<file path="src/rtl/alu_pkg.sv">
// alu_pkg: definitions shared by the ALU arbiter and its environment.
//   - ALU opcode values carried on the 4-bit alucont buses
//   - arbiter FSM state type
package alu_pkg;

   localparam logic [3:0] ALU_AND = 4'b0000;
   localparam logic [3:0] ALU_OR  = 4'b0001;
   localparam logic [3:0] ALU_ADD = 4'b0010;
   localparam logic [3:0] ALU_SUB = 4'b0110;
   localparam logic [3:0] ALU_SLT = 4'b0111;
   localparam logic [3:0] ALU_NOR = 4'b1100;

   typedef enum logic [1:0] {
      IDLE = 2'd0,
      EXEC = 2'd1,
      RESP = 2'd2
   } state_t;

endpackage

</file>
<file path="src/rtl/alu_arbiter.sv">
// alu_arbiter: shares one external combinational ALU between two requesters.
// A request is accepted in IDLE, executed for one cycle (EXEC), and its result
// is held in RESP until the granted requester takes it. Ties go to the port
// named by a round-robin pointer that flips to the other port after each
// completed response.
//
// Ports:
//   clk, reset                    clock, asynchronous active-high reset
//   reqN_valid/ready/alucont/a/b  request handshake and operands, N = 0,1
//   rspN_valid/ready/res/zero     response handshake and result, N = 0,1
//   alu_alucont/rd1/rd2           operands driven to the external ALU
//   alu_res/alu_zero              result returned by the external ALU
//   grant0_cnt/grant1_cnt         accept counters (only with ALU_ARB_CNT_EN)
//
// Build option: define ALU_ARB_CNT_EN to add the 16-bit per-port accept
// counters and their output ports.
module alu_arbiter
   import alu_pkg::*;
#(
   parameter int unsigned WIDTH = 32
) (
   input  logic             clk,
   input  logic             reset,
   input  logic             req0_valid,
   output logic             req0_ready,
   input  logic [3:0]       req0_alucont,
   input  logic [WIDTH-1:0] req0_a,
   input  logic [WIDTH-1:0] req0_b,
   input  logic             req1_valid,
   output logic             req1_ready,
   input  logic [3:0]       req1_alucont,
   input  logic [WIDTH-1:0] req1_a,
   input  logic [WIDTH-1:0] req1_b,
   output logic             rsp0_valid,
   input  logic             rsp0_ready,
   output logic [WIDTH-1:0] rsp0_res,
   output logic             rsp0_zero,
   output logic             rsp1_valid,
   input  logic             rsp1_ready,
   output logic [WIDTH-1:0] rsp1_res,
   output logic             rsp1_zero,
   output logic [3:0]       alu_alucont,
   output logic [WIDTH-1:0] alu_rd1,
   output logic [WIDTH-1:0] alu_rd2,
   input  logic [WIDTH-1:0] alu_res,
   input  logic             alu_zero
`ifdef ALU_ARB_CNT_EN
   ,
   output logic [15:0]      grant0_cnt,
   output logic [15:0]      grant1_cnt
`endif
);

   state_t           state, state_nxt;
   logic             rr;        // port that wins a tie
   logic             grant;     // port owning the in-flight operation
   logic             sel;       // port selected in IDLE
   logic             accept;
   logic             rsp_fire;
   logic [3:0]       op_alucont;
   logic [WIDTH-1:0] op_a, op_b;
   logic [WIDTH-1:0] res_q;
   logic             zero_q;

   always_comb begin
      // Lone requester wins; on a tie the round-robin pointer decides.
      sel        = (req0_valid && req1_valid) ? rr : req1_valid;
      req0_ready = 1'b0;
      req1_ready = 1'b0;
      rsp0_valid = 1'b0;
      rsp1_valid = 1'b0;
      accept     = 1'b0;
      rsp_fire   = 1'b0;
      state_nxt  = state;
      unique case (state)
         IDLE: begin
            // Ready is gated by reset so nothing looks accepted while held.
            if ((req0_valid || req1_valid) && !reset) begin
               req0_ready = !sel;
               req1_ready = sel;
               accept     = 1'b1;
               state_nxt  = EXEC;
            end
         end
         EXEC: state_nxt = RESP;
         RESP: begin
            rsp0_valid = !grant;
            rsp1_valid = grant;
            rsp_fire   = grant ? rsp1_ready : rsp0_ready;
            if (rsp_fire) state_nxt = IDLE;
         end
         default: state_nxt = IDLE;
      endcase
   end

   always_ff @(posedge clk or posedge reset) begin
      if (reset) state <= IDLE;
      else       state <= state_nxt;
   end

   always_ff @(posedge clk or posedge reset) begin
      if (reset) begin
         rr         <= 1'b0;
         grant      <= 1'b0;
         op_alucont <= '0;
         op_a       <= '0;
         op_b       <= '0;
         res_q      <= '0;
         zero_q     <= 1'b0;
      end else begin
         if (accept) begin
            grant      <= sel;
            op_alucont <= sel ? req1_alucont : req0_alucont;
            op_a       <= sel ? req1_a : req0_a;
            op_b       <= sel ? req1_b : req0_b;
         end
         if (state == EXEC) begin
            res_q  <= alu_res;
            zero_q <= alu_zero;
         end
         if (rsp_fire) rr <= !grant;
      end
   end

`ifdef ALU_ARB_CNT_EN
   always_ff @(posedge clk or posedge reset) begin
      if (reset) begin
         grant0_cnt <= '0;
         grant1_cnt <= '0;
      end else if (accept) begin
         if (sel) grant1_cnt <= grant1_cnt + 16'd1;
         else     grant0_cnt <= grant0_cnt + 16'd1;
      end
   end
`endif

   // The ALU only ever sees registered operands, never the request ports.
   assign alu_alucont = op_alucont;
   assign alu_rd1     = op_a;
   assign alu_rd2     = op_b;

   // Both ports share the result registers; valid tells who owns them.
   assign rsp0_res  = res_q;
   assign rsp0_zero = zero_q;
   assign rsp1_res  = res_q;
   assign rsp1_zero = zero_q;

endmodule

</file>
<file path="config.mk">
export PLATFORM = asap7
export DESIGN_NAME = alu_arbiter
export DESIGN_NICKNAME = d
export VERILOG_FILES = /design/src/rtl/alu_pkg.sv /design/src/rtl/alu_arbiter.sv
export SDC_FILE = /design/constraint.sdc
export NUM_CORES = 1
export LEC_CHECK = 0
export BUFFER_PORTS_ARGS = -buffer_cell BUFx2_ASAP7_75t_R
export CAP_MARGIN = 20
export CORE_ASPECT_RATIO = 0.5
export CORE_MARGIN = 2
export CORE_UTILIZATION = 52
export CORNER = WC
export CTS_BUF_LIST = BUFx4_ASAP7_75t_R
export DETAILED_ROUTE_END_ITERATION = 6
export GPL_TIMING_DRIVEN = 0
export PLACE_DENSITY_LB_ADDON = 0.25
export REMOVE_ABC_BUFFERS = 1
export SETUP_SLACK_MARGIN = 40.0
export SLEW_MARGIN = 5
export SYNTH_ARGS = -nofsm -noshare
export SYNTH_HDL_FRONTEND = slang
export SYNTH_SLANG_ARGS = --single-unit
</file>
<file path="constraint.sdc">
# times in ps, capacitances in fF
create_clock -name clk -period 680 [get_ports clk]
set_input_delay 0 -clock clk [delete_from_list [all_inputs] [get_ports clk]]
set_output_delay 0 -clock clk [all_outputs]
set_load 1 [all_outputs]
</file>
==> results of run 1 <==
==> state kept, by name (all words and copies together) (netlist names) <==
signal / flops
alu_rd1: 32
rsp0_zero: 1
state: 2
rsp0_res: 32
alu_alucont: 4
alu_rd2: 32
grant: 1
rr: 1
==> layout make-up <==
class	count	share of cell area [%]
clock buffer	10	0.622
tie	105	2.80
multi-input combinational	356	31.7
sequential	105	24.3
tap	72	1.28
clock inverter	6	0.320
timing repair buffer	743	36.1
inverter	108	2.96
==> logic make-up (layout without fill, tap and decap cells) <==
logic type | after synthesis | after routing | synth area share [%]
AO/OA/AOI/OAI | 243 | 243 | 40.1
buffers and inverters | 209 | 867 | 11.9
flip-flops | 105 | 105 | 38.2
other | 1 | 105 | 0.0420
AND/OR/NAND/NOR | 113 | 113 | 9.75
==> layer usage <==
metal	part of all wire (%)	global-route usage [%]	vias to the layer above
M1	-	-	3702
M2	28	20.9	5570
M3	50	24.1	1101
M4	13	5.14	265
M5	9.1	5.90	0
M6	0	0	0
M7	0	0	-
==> tightest hold or removal path, cell delays in order <==
cell and delay, ps:
BUFx2 23, BUFx2 26, AND3x1 23, OA31x2 35
BUFx2 28
==> timing repair <==
action	in CTS	in global routing
hold endpoints to repair	176	101
endpoints found under the setup margin	1	0
setup buffers	2	0
hold buffers	223	171
==> per-stage QoR <==
stage | power, mW | instance area, µm² | TNS (ps) | cells | hold WS (ps)
2_1_floorplan | 0.603 | 101 | -23077 | 674 | 22.7
3_3_place_gp | 0.765 | 126 | -41765 | 1058 | 52.1
3_5_place_dp | 0.801 | 134 | 0 | 1093 | 34.1
4_1_cts | 0.938 | 152 | 0 | 1334 | -43.4
5_1_grt | 0.997 | 164 | 0 | 1505 | -0.911
6_report | 0.968 | 164 | 0 | 1505 | 3.78
==> power groups by stage <==
stage	clock, mW	sequential [mW]	combinational, mW
2_1_floorplan	0	0.283	0.321
3_3_place_gp	0	0.286	0.479
3_5_place_dp	0	0.282	0.518
4_1_cts	0.0751	0.277	0.586
5_1_grt	0.0786	0.282	0.637
6_report	0.0751	0.279	0.614
==> cell usage in the layout, fill, tap and decap left out, types with 12 or more instances in the layout <==
cell and instances:
OA31x2 68, BUFx2 707, BUFx6f 12, TIEHIx1 105
OR3x1 34, AND3x1 70, INVx1 104, OA21x2 102
AO31x2 69, DFFASRHQNx1 105
==> worst max path at each step <==
stage | depth (start not counted) | to | start
final | 10 | req0_ready | state[0]$_DFFE_PP0P_
after global routing | 10 | req0_ready | state[0]$_DFFE_PP0P_
after CTS | 10 | req0_ready | state[0]$_DFFE_PP0P_
after detailed placement | 8 | alu_rd1[14]$_DFFE_PP0P_ | state[0]$_DFFE_PP0P_
after global placement | 6 | req0_ready | reset
after floorplan | 3 | grant$_DFFE_PP0P_ | reset
==> metrics.cfg, run 1 <==
[power]
p_leak_nw = 1660
power.density_nw_per_um2 = 5900
p_clk_share_pct = 7.8
vdd.ir_drop.worst_uv = 2540
comb_power_share_pct = 63.4
p_int_mw = 0.616
seq_power_share_pct = 28.8
swShare_pct = 36.2
power.switching_mw = 0.350

[floorplan]
die_area_um2 = 337
fp.dieH_um = 14.0
ios = 313
die_w_um = 24.0
start_util_pct = 53.8
core_um2 = 194
num_rows = 36

[timing]
fin_crit_sh_pct = 90.3
rsz0062_at_grt = false
fmax_ghz = 1.63
final-hold-violation-count = 0
maxSlewHeadroom_pct = 40.5
fin_ws_ps = 65.7
tightest_slew_ps = 190
fin_crit_ps = 614
final_max_slew_viol_count = 0
fin_skew_ps = 7.78
finalSetupViolCount = 0

[grt]
grt_pass1_vias = 8886
grt_pass1_wl_mm = 4.95
grtUsageTotal_pct = 11.4
overflow = 0
grt_max_degree = 46

[final_layout]
multi_input_area_um2 = 51.9
drive_gt1_share_pct = 70.3
num_antenna_cells = 0
syn2layout_area_growth_pct = 57.4
num-nets-final = 1603
n_fill_cell = 677
regArea_um2 = 39.8
fin_util_pct = 84.7

[setup_path]
r2r_cells = 10
crit_fanout = 21
worstSetupPathType = reg -> out
worst_setup_path_start_kind = flop
timing.rr.end = alu_rd1[6]$_DFFE_PP0P_
critPathSlowestCell = DFFASRHQNx1
crit_top_cell = BUFx6f
reg2reg_slack_ps = 68
timing.rr.start = state[0]$_DFFE_PP0P_
arrival_ps = 614
cpPeakStageDelay_ps = 109
crit_buf_inv = 7
critPathCaptureType = primary output
crit_required_ps = 680
cp_top_family = buffers and inverters
crit_chain = BUFx4f -> BUFx6f -> BUFx6f -> AND2x4 -> NAND3x2 -> BUFx12 -> BUFx6f -> INVx2 -> OA21x2 -> BUFx2

[yosys]
ys.flop_type = DFFASRHQNx1
yosys_warnings = 1
yosysUniqueCellTypes = 22
syn_area_per_cell_um2 = 0.155
synth_common_cells = INVx1 (106), DFFASRHQNx1 (105), OA21x2 (102)
ys_ff_latch = 105
synth.cell_area_um2 = 104
synth_area_leaders = DFFASRHQNx1 (38%), AO31x2 (15%), OA31x2 (14%), OA21x2 (10%), BUFx2 (6.2%)
post_synth_inst_count = 671
synth_top_area_share_pct = 38.2
yosysTopAreaCell = DFFASRHQNx1
synthArstFlopShare_pct = 100
ys_seq_area_share_pct = 38.2
yosysMostFrequentCell = INVx1

[placed_design]
pre_cts_ws_ps = 98.8
globalplace.congestion = 0.559
io_buffers = 312
dp_hpwl_mm = 2.34

[clocking]
cts_sinks = 105
clk-insertion-delay-late_ps = 99
clockRootBuffer = BUFx4
postCtsResizedCells = 0
clk_path_buf_depth = 2
cts_made_buffers = 9
clk_pin_slew_ps = 50
htree_levels = 3
tritoncts = done

[min_path]
min_path_cells = 5
hold_path_end = alu_rd1[17]$_DFFE_PP0P_
worstHoldStart = req1_a[17]
hp-class = in -> reg

[detailed_routing]
ant_nets = 0
drc = 0
drt_iter0_drc = 230
firstDrtPassIters = 4
wl_m2_mm = 1.07
m4_length_um = 506
vias = 10600
drt_wl_total_mm = 3.86
viasPerCell = 7.07
route.m3.wl_mm = 1.93
wl_per_cell_um = 2.56

[job]
max_cap_viol_count = 0

[run_status]
status = finished, final reports clean

Note: power is estimated with default switching activity, not from simulation.
==> run 2: changes to the inputs <==
--- a/config.mk
+++ b/config.mk
@@ -6,7 +6,7 @@
 export NUM_CORES = 1
 export LEC_CHECK = 0
 export BUFFER_PORTS_ARGS = -buffer_cell BUFx2_ASAP7_75t_R
-export CAP_MARGIN = 20
+export CAP_MARGIN = 10
 export CORE_ASPECT_RATIO = 0.5
 export CORE_MARGIN = 2
 export CORE_UTILIZATION = 52
@@ -14,9 +14,11 @@
 export CTS_BUF_LIST = BUFx4_ASAP7_75t_R
 export DETAILED_ROUTE_END_ITERATION = 6
 export GPL_TIMING_DRIVEN = 0
+export MAX_ROUTING_LAYER = M5
 export PLACE_DENSITY_LB_ADDON = 0.25
 export REMOVE_ABC_BUFFERS = 1
 export SETUP_SLACK_MARGIN = 40.0
+export SKIP_CTS_REPAIR_TIMING = 1
 export SLEW_MARGIN = 5
 export SYNTH_ARGS = -nofsm -noshare
 export SYNTH_HDL_FRONTEND = slang
==> run 2 against run 1 <==
The run now ends with hold timing unresolved; total power is 2.8% lower; maximum frequency is 0.27% higher; global-route usage increased by 1.8 points; first-iteration DRC count down 20%; clock skew is 0.057 ps higher; sequential cell count unchanged; register-to-register slack improved by 23 ps; clock power is 0.5% lower; sequential power about the same; clock-buffer cell count is the same; utilization down 6.2 points.
==> metrics.cfg, run 2 (synthesized netlist as in run 1, its figures left out) <==
[power]
vdd.ir_drop.worst_uv = 2550  ; +0.53%
power.density_nw_per_um2 = 6180  ; +4.9%
p_leak_nw = 1520  ; -8.2%

[placed_design]
io_buffers = 312  ; unchanged
placed_area_um2 = 134  ; unchanged
dp_hpwl_mm = 2.34  ; unchanged
globalplace.congestion = 0.604  ; +8.1%

[floorplan]
die_w_um = 24.0  ; unchanged
core_um2 = 194  ; unchanged
fp.dieH_um = 14.0  ; unchanged
num_rows = 36  ; unchanged
ios = 313  ; unchanged
die_area_um2 = 337  ; unchanged
start_util_pct = 53.8  ; unchanged

[job]
max_cap_viol_count = 0  ; unchanged

[setup_path]
worst_setup_path_start_kind = flop
reg2reg_slack_ps = 91  ; +23 ps
crit_required_ps = 680  ; about the same
arrival_ps = 613  ; -2 ps
crit_fanout = 21  ; unchanged
r2r_cells = 10  ; unchanged
worstSetupPathType = reg -> out
critPathCaptureType = primary output

[timing]
rsz0062_at_grt = false
fin_crit_sh_pct = 90.1  ; -0.24 points
fin_crit_ps = 613  ; -1.63 ps
maxSlewHeadroom_pct = 40.0  ; -0.51 points
fmax_ghz = 1.63  ; +0.27%
tightest_slew_ps = 192  ; +1.64 ps
finalSetupViolCount = 0  ; unchanged
final_max_slew_viol_count = 0  ; unchanged
fin_worst_hold_slack_ps = -47.0  ; -50.8 ps
fin_skew_ps = 7.83  ; +0.0571 ps
final-hold-violation-count = 104  ; +104

[clocking]
clk_path_buf_depth = 2  ; unchanged
cts_made_buffers = 9  ; unchanged
htree_levels = 3  ; unchanged
clockRootBuffer = BUFx4
cts_sinks = 105  ; unchanged
tritoncts = done
clk-insertion-delay-late_ps = 99  ; about the same
clk_pin_slew_ps = 49  ; about the same

[grt]
grtUsageTotal_pct = 13.2  ; +1.8 points
grt_pass1_vias = 7623  ; -14%
overflow = 0  ; unchanged
grt_max_degree = 46  ; unchanged
grt_pass1_wl_mm = 4.35  ; -12%

[detailed_routing]
ant_nets = 0  ; unchanged
viasPerCell = 7.09  ; +0.35%
drt_wl_total_mm = 3.44  ; -11%
drc = 0  ; unchanged
firstDrtPassIters = 4  ; unchanged
m4_length_um = 403  ; -20%
route.m3.wl_mm = 1.65  ; -14%
wl_m2_mm = 1.03  ; -3.2%
wl_per_cell_um = 2.57  ; +0.31%
vias = 9498  ; -11%
drt_iter0_drc = 183  ; -20%

[final_layout]
design_area_um2 = 152  ; -7.4%
final_common_cell = BUFx2
syn2layout_area_growth_pct = 45.8
drive_gt1_share_pct = 66.5  ; -3.9 points
num_antenna_cells = 0  ; unchanged
final_cell_mix = BUFx2 (541), DFFASRHQNx1 (105), TIEHIx1 (105)
num-nets-final = 1437  ; -10%

[min_path]
hp-class = in -> reg
min_path_cells = 3  ; -2

[run_status]
status = finished with violations
violations = hold timing

run 2: critical path, stage by stage, from the launching register on:
cell and delay, ps:
DFFASRHQNx1 115, BUFx4f 49, BUFx6f 34, BUFx6f 31, AND2x6 57, NAND3x2 48, BUFx12 52, BUFx6f 40
INVx2 15, OA21x2 26, BUFx2 32
run 2: final cells by class:
| type | instances | area [µm²] |
|---|---|---|
| multi-input cells | 356 | 52.0 |
| flip-flops and latches | 105 | 39.8 |
| well taps | 72 | 2.10 |
| inverters | 108 | 4.86 |
| fillers | 833 | 41.6 |
| tie cells | 105 | 4.59 |
| repair buffers | 577 | 47.2 |
| clock buffers | 10 | 1.02 |
| clock inverters | 6 | 0.525 |
run 2: metrics by stage:
| step | power, mW | setup WS [ps] | TNS, ps | util [%] | cells |
|---|---|---|---|---|---|
| CTS | 0.874 | -10.5 | -10.5 | 69.8 | 1109 |
| floorplan | 0.603 | -339 | -23077 | - | 674 |
| global placement | 0.765 | -637 | -41793 | 65.0 | 1058 |
| detailed placement | 0.801 | 98.7 | 0 | 69.0 | 1093 |
| finish | 0.940 | 67.3 | 0 | 78.5 | 1339 |
| global route | 0.974 | 49.0 | 0 | 78.5 | 1339 |
run 2: final timing paths:
check,start,endpoint
setup / recovery,state[0]$_DFFE_PP0P_,req0_ready
hold / removal,req0_a[17],alu_rd1[17]$_DFFE_PP0P_
setup reg to reg,state[0]$_DFFE_PP0P_,alu_rd2[4]$_DFFE_PP0P_
hold reg to reg,rsp0_res[18]$_DFFE_PP0P_,rsp0_res[18]$_DFFE_PP0P_
max in group asynchronous,reset,alu_rd2[8]$_DFFE_PP0P_
min in group asynchronous,reset,rsp0_res[9]$_DFFE_PP0P_
run 2: power by group:
part	internal, mW	switching, mW	total [mW]
Sequential	0.254	0.0232	0.278
Clock	0.0246	0.0501	0.0747
Combinational	0.324	0.262	0.588
run 2: metal layers:
layer / track usage, % / share of wire, % / vias to the layer above
M1: - / - / 3370
M2: 19.3 / 30 / 5058
M3: 18.8 / 48 / 802
M4: 5.02 / 12 / 268
M5: 7.05 / 10 / 0
M6: - / 0 / 0
M7: - / 0 / -
==> run 3: changes to the inputs <==
--- a/config.mk
+++ b/config.mk
@@ -5,11 +5,13 @@
 export SDC_FILE = /design/constraint.sdc
 export NUM_CORES = 1
 export LEC_CHECK = 0
-export BUFFER_PORTS_ARGS = -buffer_cell BUFx2_ASAP7_75t_R
+export BUFFER_PORTS_ARGS = -buffer_cell BUFx4_ASAP7_75t_R
 export CAP_MARGIN = 10
+export CELL_PAD_IN_SITES_DETAIL_PLACEMENT = 2
+export CELL_PAD_IN_SITES_GLOBAL_PLACEMENT = 2
 export CORE_ASPECT_RATIO = 0.5
 export CORE_MARGIN = 2
-export CORE_UTILIZATION = 52
+export CORE_UTILIZATION = 33
 export CORNER = WC
 export CTS_BUF_LIST = BUFx4_ASAP7_75t_R
 export DETAILED_ROUTE_END_ITERATION = 6
==> run 3 against run 2 <==
The flow still finishes with violations (hold timing); non-clock buffer count fell by 2; total power is 8.4% higher; utilization is 25 points lower; clock skew down 1.1 ps; via count fell by 0.23%; worst hold slack improved by 13 ps; critical path depth shrank 1; final area up 6.2%; maximum frequency is 3.8% higher; sequential power is essentially flat; sequential share of layout area down 1.5 points; critical endpoint unchanged.
==> metrics.cfg, run 3 (synthesized netlist as in run 1, its figures left out) <==
[power]
p_leak_nw = 1710  ; +12%
power.density_nw_per_um2 = 6310  ; +2.1%
vdd.ir_drop.worst_uv = 1890  ; -26%

[floorplan]
fp.dieH_um = 16.6  ; +18%
num_rows = 45  ; +25%
core_um2 = 304  ; +57%
die_w_um = 29.1  ; +21%
die_area_um2 = 483  ; +43%
start_util_pct = 34.2  ; -20 points
ios = 313  ; unchanged

[setup_path]
arrival_ps = 590  ; -22 ps
timing.rr.end = alu_rd1[21]$_DFFE_PP0P_
timing.rr.start = rr$_DFFE_PP0P_
cp_top_family = buffers and inverters
crit_chain = AND2x4 -> BUFx16f -> BUFx16f -> NAND3x2 -> BUFx6f -> BUFx12f -> INVx2 -> OA21x2 -> BUFx4
crit_required_ps = 680  ; about the same
crit_end = req0_ready
critPathSlowestCell = DFFASRHQNx1
critPathCaptureType = primary output
r2r_cells = 9  ; -1
crit_fanout = 25  ; +19%
worst_setup_path_start_kind = flop
cpPeakStageDelay_ps = 126  ; +11 ps
worstSetupPathType = reg -> out
crit_buf_inv = 6  ; -1
startpoint = state[0]$_DFFE_PP0P_
crit_top_cell = BUFx16f
reg2reg_slack_ps = 102  ; +11 ps
path_depth = 9  ; -1

[timing]
fin_skew_ps = 6.69  ; -1.14 ps
maxSlewHeadroom_pct = 21.2  ; -19 points
fin_crit_sh_pct = 86.8  ; -3.3 points
fin_worst_hold_slack_ps = -34.3  ; +12.7 ps
fmax_ghz = 1.69  ; +3.8%
rsz0062_at_grt = false
finalSetupViolCount = 0  ; unchanged
final_max_slew_viol_count = 0  ; unchanged
fin_crit_ps = 590  ; -22.3 ps
tightest_slew_ps = 252  ; +60.1 ps
fin_ws_ps = 89.6  ; +22.3 ps
final-hold-violation-count = 95  ; -8.7%

[final_layout]
fin_util_pct = 53.0  ; -25 points
num_antenna_cells = 0  ; unchanged
n_fill_cell = 1992  ; +140%
final_cell_mix = BUFx4 (321), BUFx2 (226), DFFASRHQNx1 (105), TIEHIx1 (105), INVx1 (104)
final_common_cell = BUFx4
num-nets-final = 1435  ; -0.14%
syn2layout_area_growth_pct = 54.8
drive_gt1_share_pct = 66.4  ; -0.080 points

[detailed_routing]
firstDrtPassIters = 4  ; unchanged
ant_nets = 0  ; unchanged
wl_per_cell_um = 3.01  ; +17%
drt_wl_total_mm = 4.07  ; +18%
viasPerCell = 7.00  ; -1.3%
route.m3.wl_mm = 2.14  ; +30%
wl_m2_mm = 1.29  ; +25%
m4_length_um = 236  ; -41%
drc = 0  ; unchanged
vias = 9476  ; -0.23%
drt_iter0_drc = 89  ; -51%

[clocking]
htree_levels = 3  ; unchanged
cts_made_buffers = 9  ; unchanged
cts_sinks = 105  ; unchanged
clk_path_buf_depth = 2  ; unchanged
tritoncts = done
clk-insertion-delay-late_ps = 103  ; +4 ps
clk_pin_slew_ps = 48  ; about the same
clockRootBuffer = BUFx4

[grt]
grtUsageTotal_pct = 11.3  ; -1.8 points
grt_max_degree = 72  ; +57%
grt_pass1_vias = 8233  ; +8.0%
grt_pass1_wl_mm = 5.19  ; +19%
overflow = 0  ; unchanged

[run_status]
violations = hold timing
status = finished with violations

[placed_design]
dp_hpwl_mm = 2.77  ; +19%
io_buffers = 312  ; unchanged
pre_cts_ws_ps = 30.2  ; -68.4 ps
globalplace.congestion = 0.578  ; -4.2%

[job]
max_cap_viol_count = 0  ; unchanged

[min_path]
hp-class = in -> reg

[run 3: worst min-delay path: stages]
cell    delay, ps
BUFx4          34
OR3x1          40
OA21x2         25
[run 3: where the power goes]
group	internal (mW)	switching, mW	total (mW)
Sequential	0.254	0.0231	0.278
Clock	0.0215	0.0508	0.0723
Combinational	0.398	0.270	0.669
Total	0.674	0.344	1.02
[run 3: how the worst min path moves through the flow]
stage	slack, ps	startpoint	cells past startpoint	endpoint
floorplan	23	req1_valid	1	req1_ready
global placement	56	rsp1_ready	3	rr$_DFFE_PP0P_
detailed placement	41	reset	2	rsp0_res[30]$_DFFE_PP0P_
CTS	-87	reset	2	rsp0_res[30]$_DFFE_PP0P_
global route	-45	alu_res[31]	3	rsp0_res[31]$_DFFE_PP0P_
finish	-34	alu_res[31]	3	rsp0_res[31]$_DFFE_PP0P_
[run 3: per-layer routing]
metal	global-route usage [%]	part of all wire, %	up-vias
M1	-	-	3365
M2	15.5	32	5321
M3	18.0	53	499
M4	3.09	5.8	291
M5	6.20	9.9	0
M6	-	0	0
M7	-	0	-
[run 3: through the flow]
step	hold slack (ps)	cell area, µm²	power (mW)	setup TNS, ps	std cells
global placement	56.4	136	0.842	-46598	1076
global route	-44.9	161	1.06	0	1354
finish	-34.3	161	1.02	0	1354
detailed placement	41.5	143	0.884	0	1112
floorplan	22.7	101	0.603	-23077	674
CTS	-86.9	145	0.956	0	1127
[run 3: final cells by class]
cell class	count	area, µm²	share of cell area [%]
clock buffer	9	0.919	0.569
clock inverter	6	0.423	0.262
inverter	108	4.86	3.01
multi-input combinational	356	51.9	32.2
sequential	105	39.8	24.7
tap	90	2.62	1.63
tie	105	4.59	2.85
timing repair buffer	575	56.2	34.8
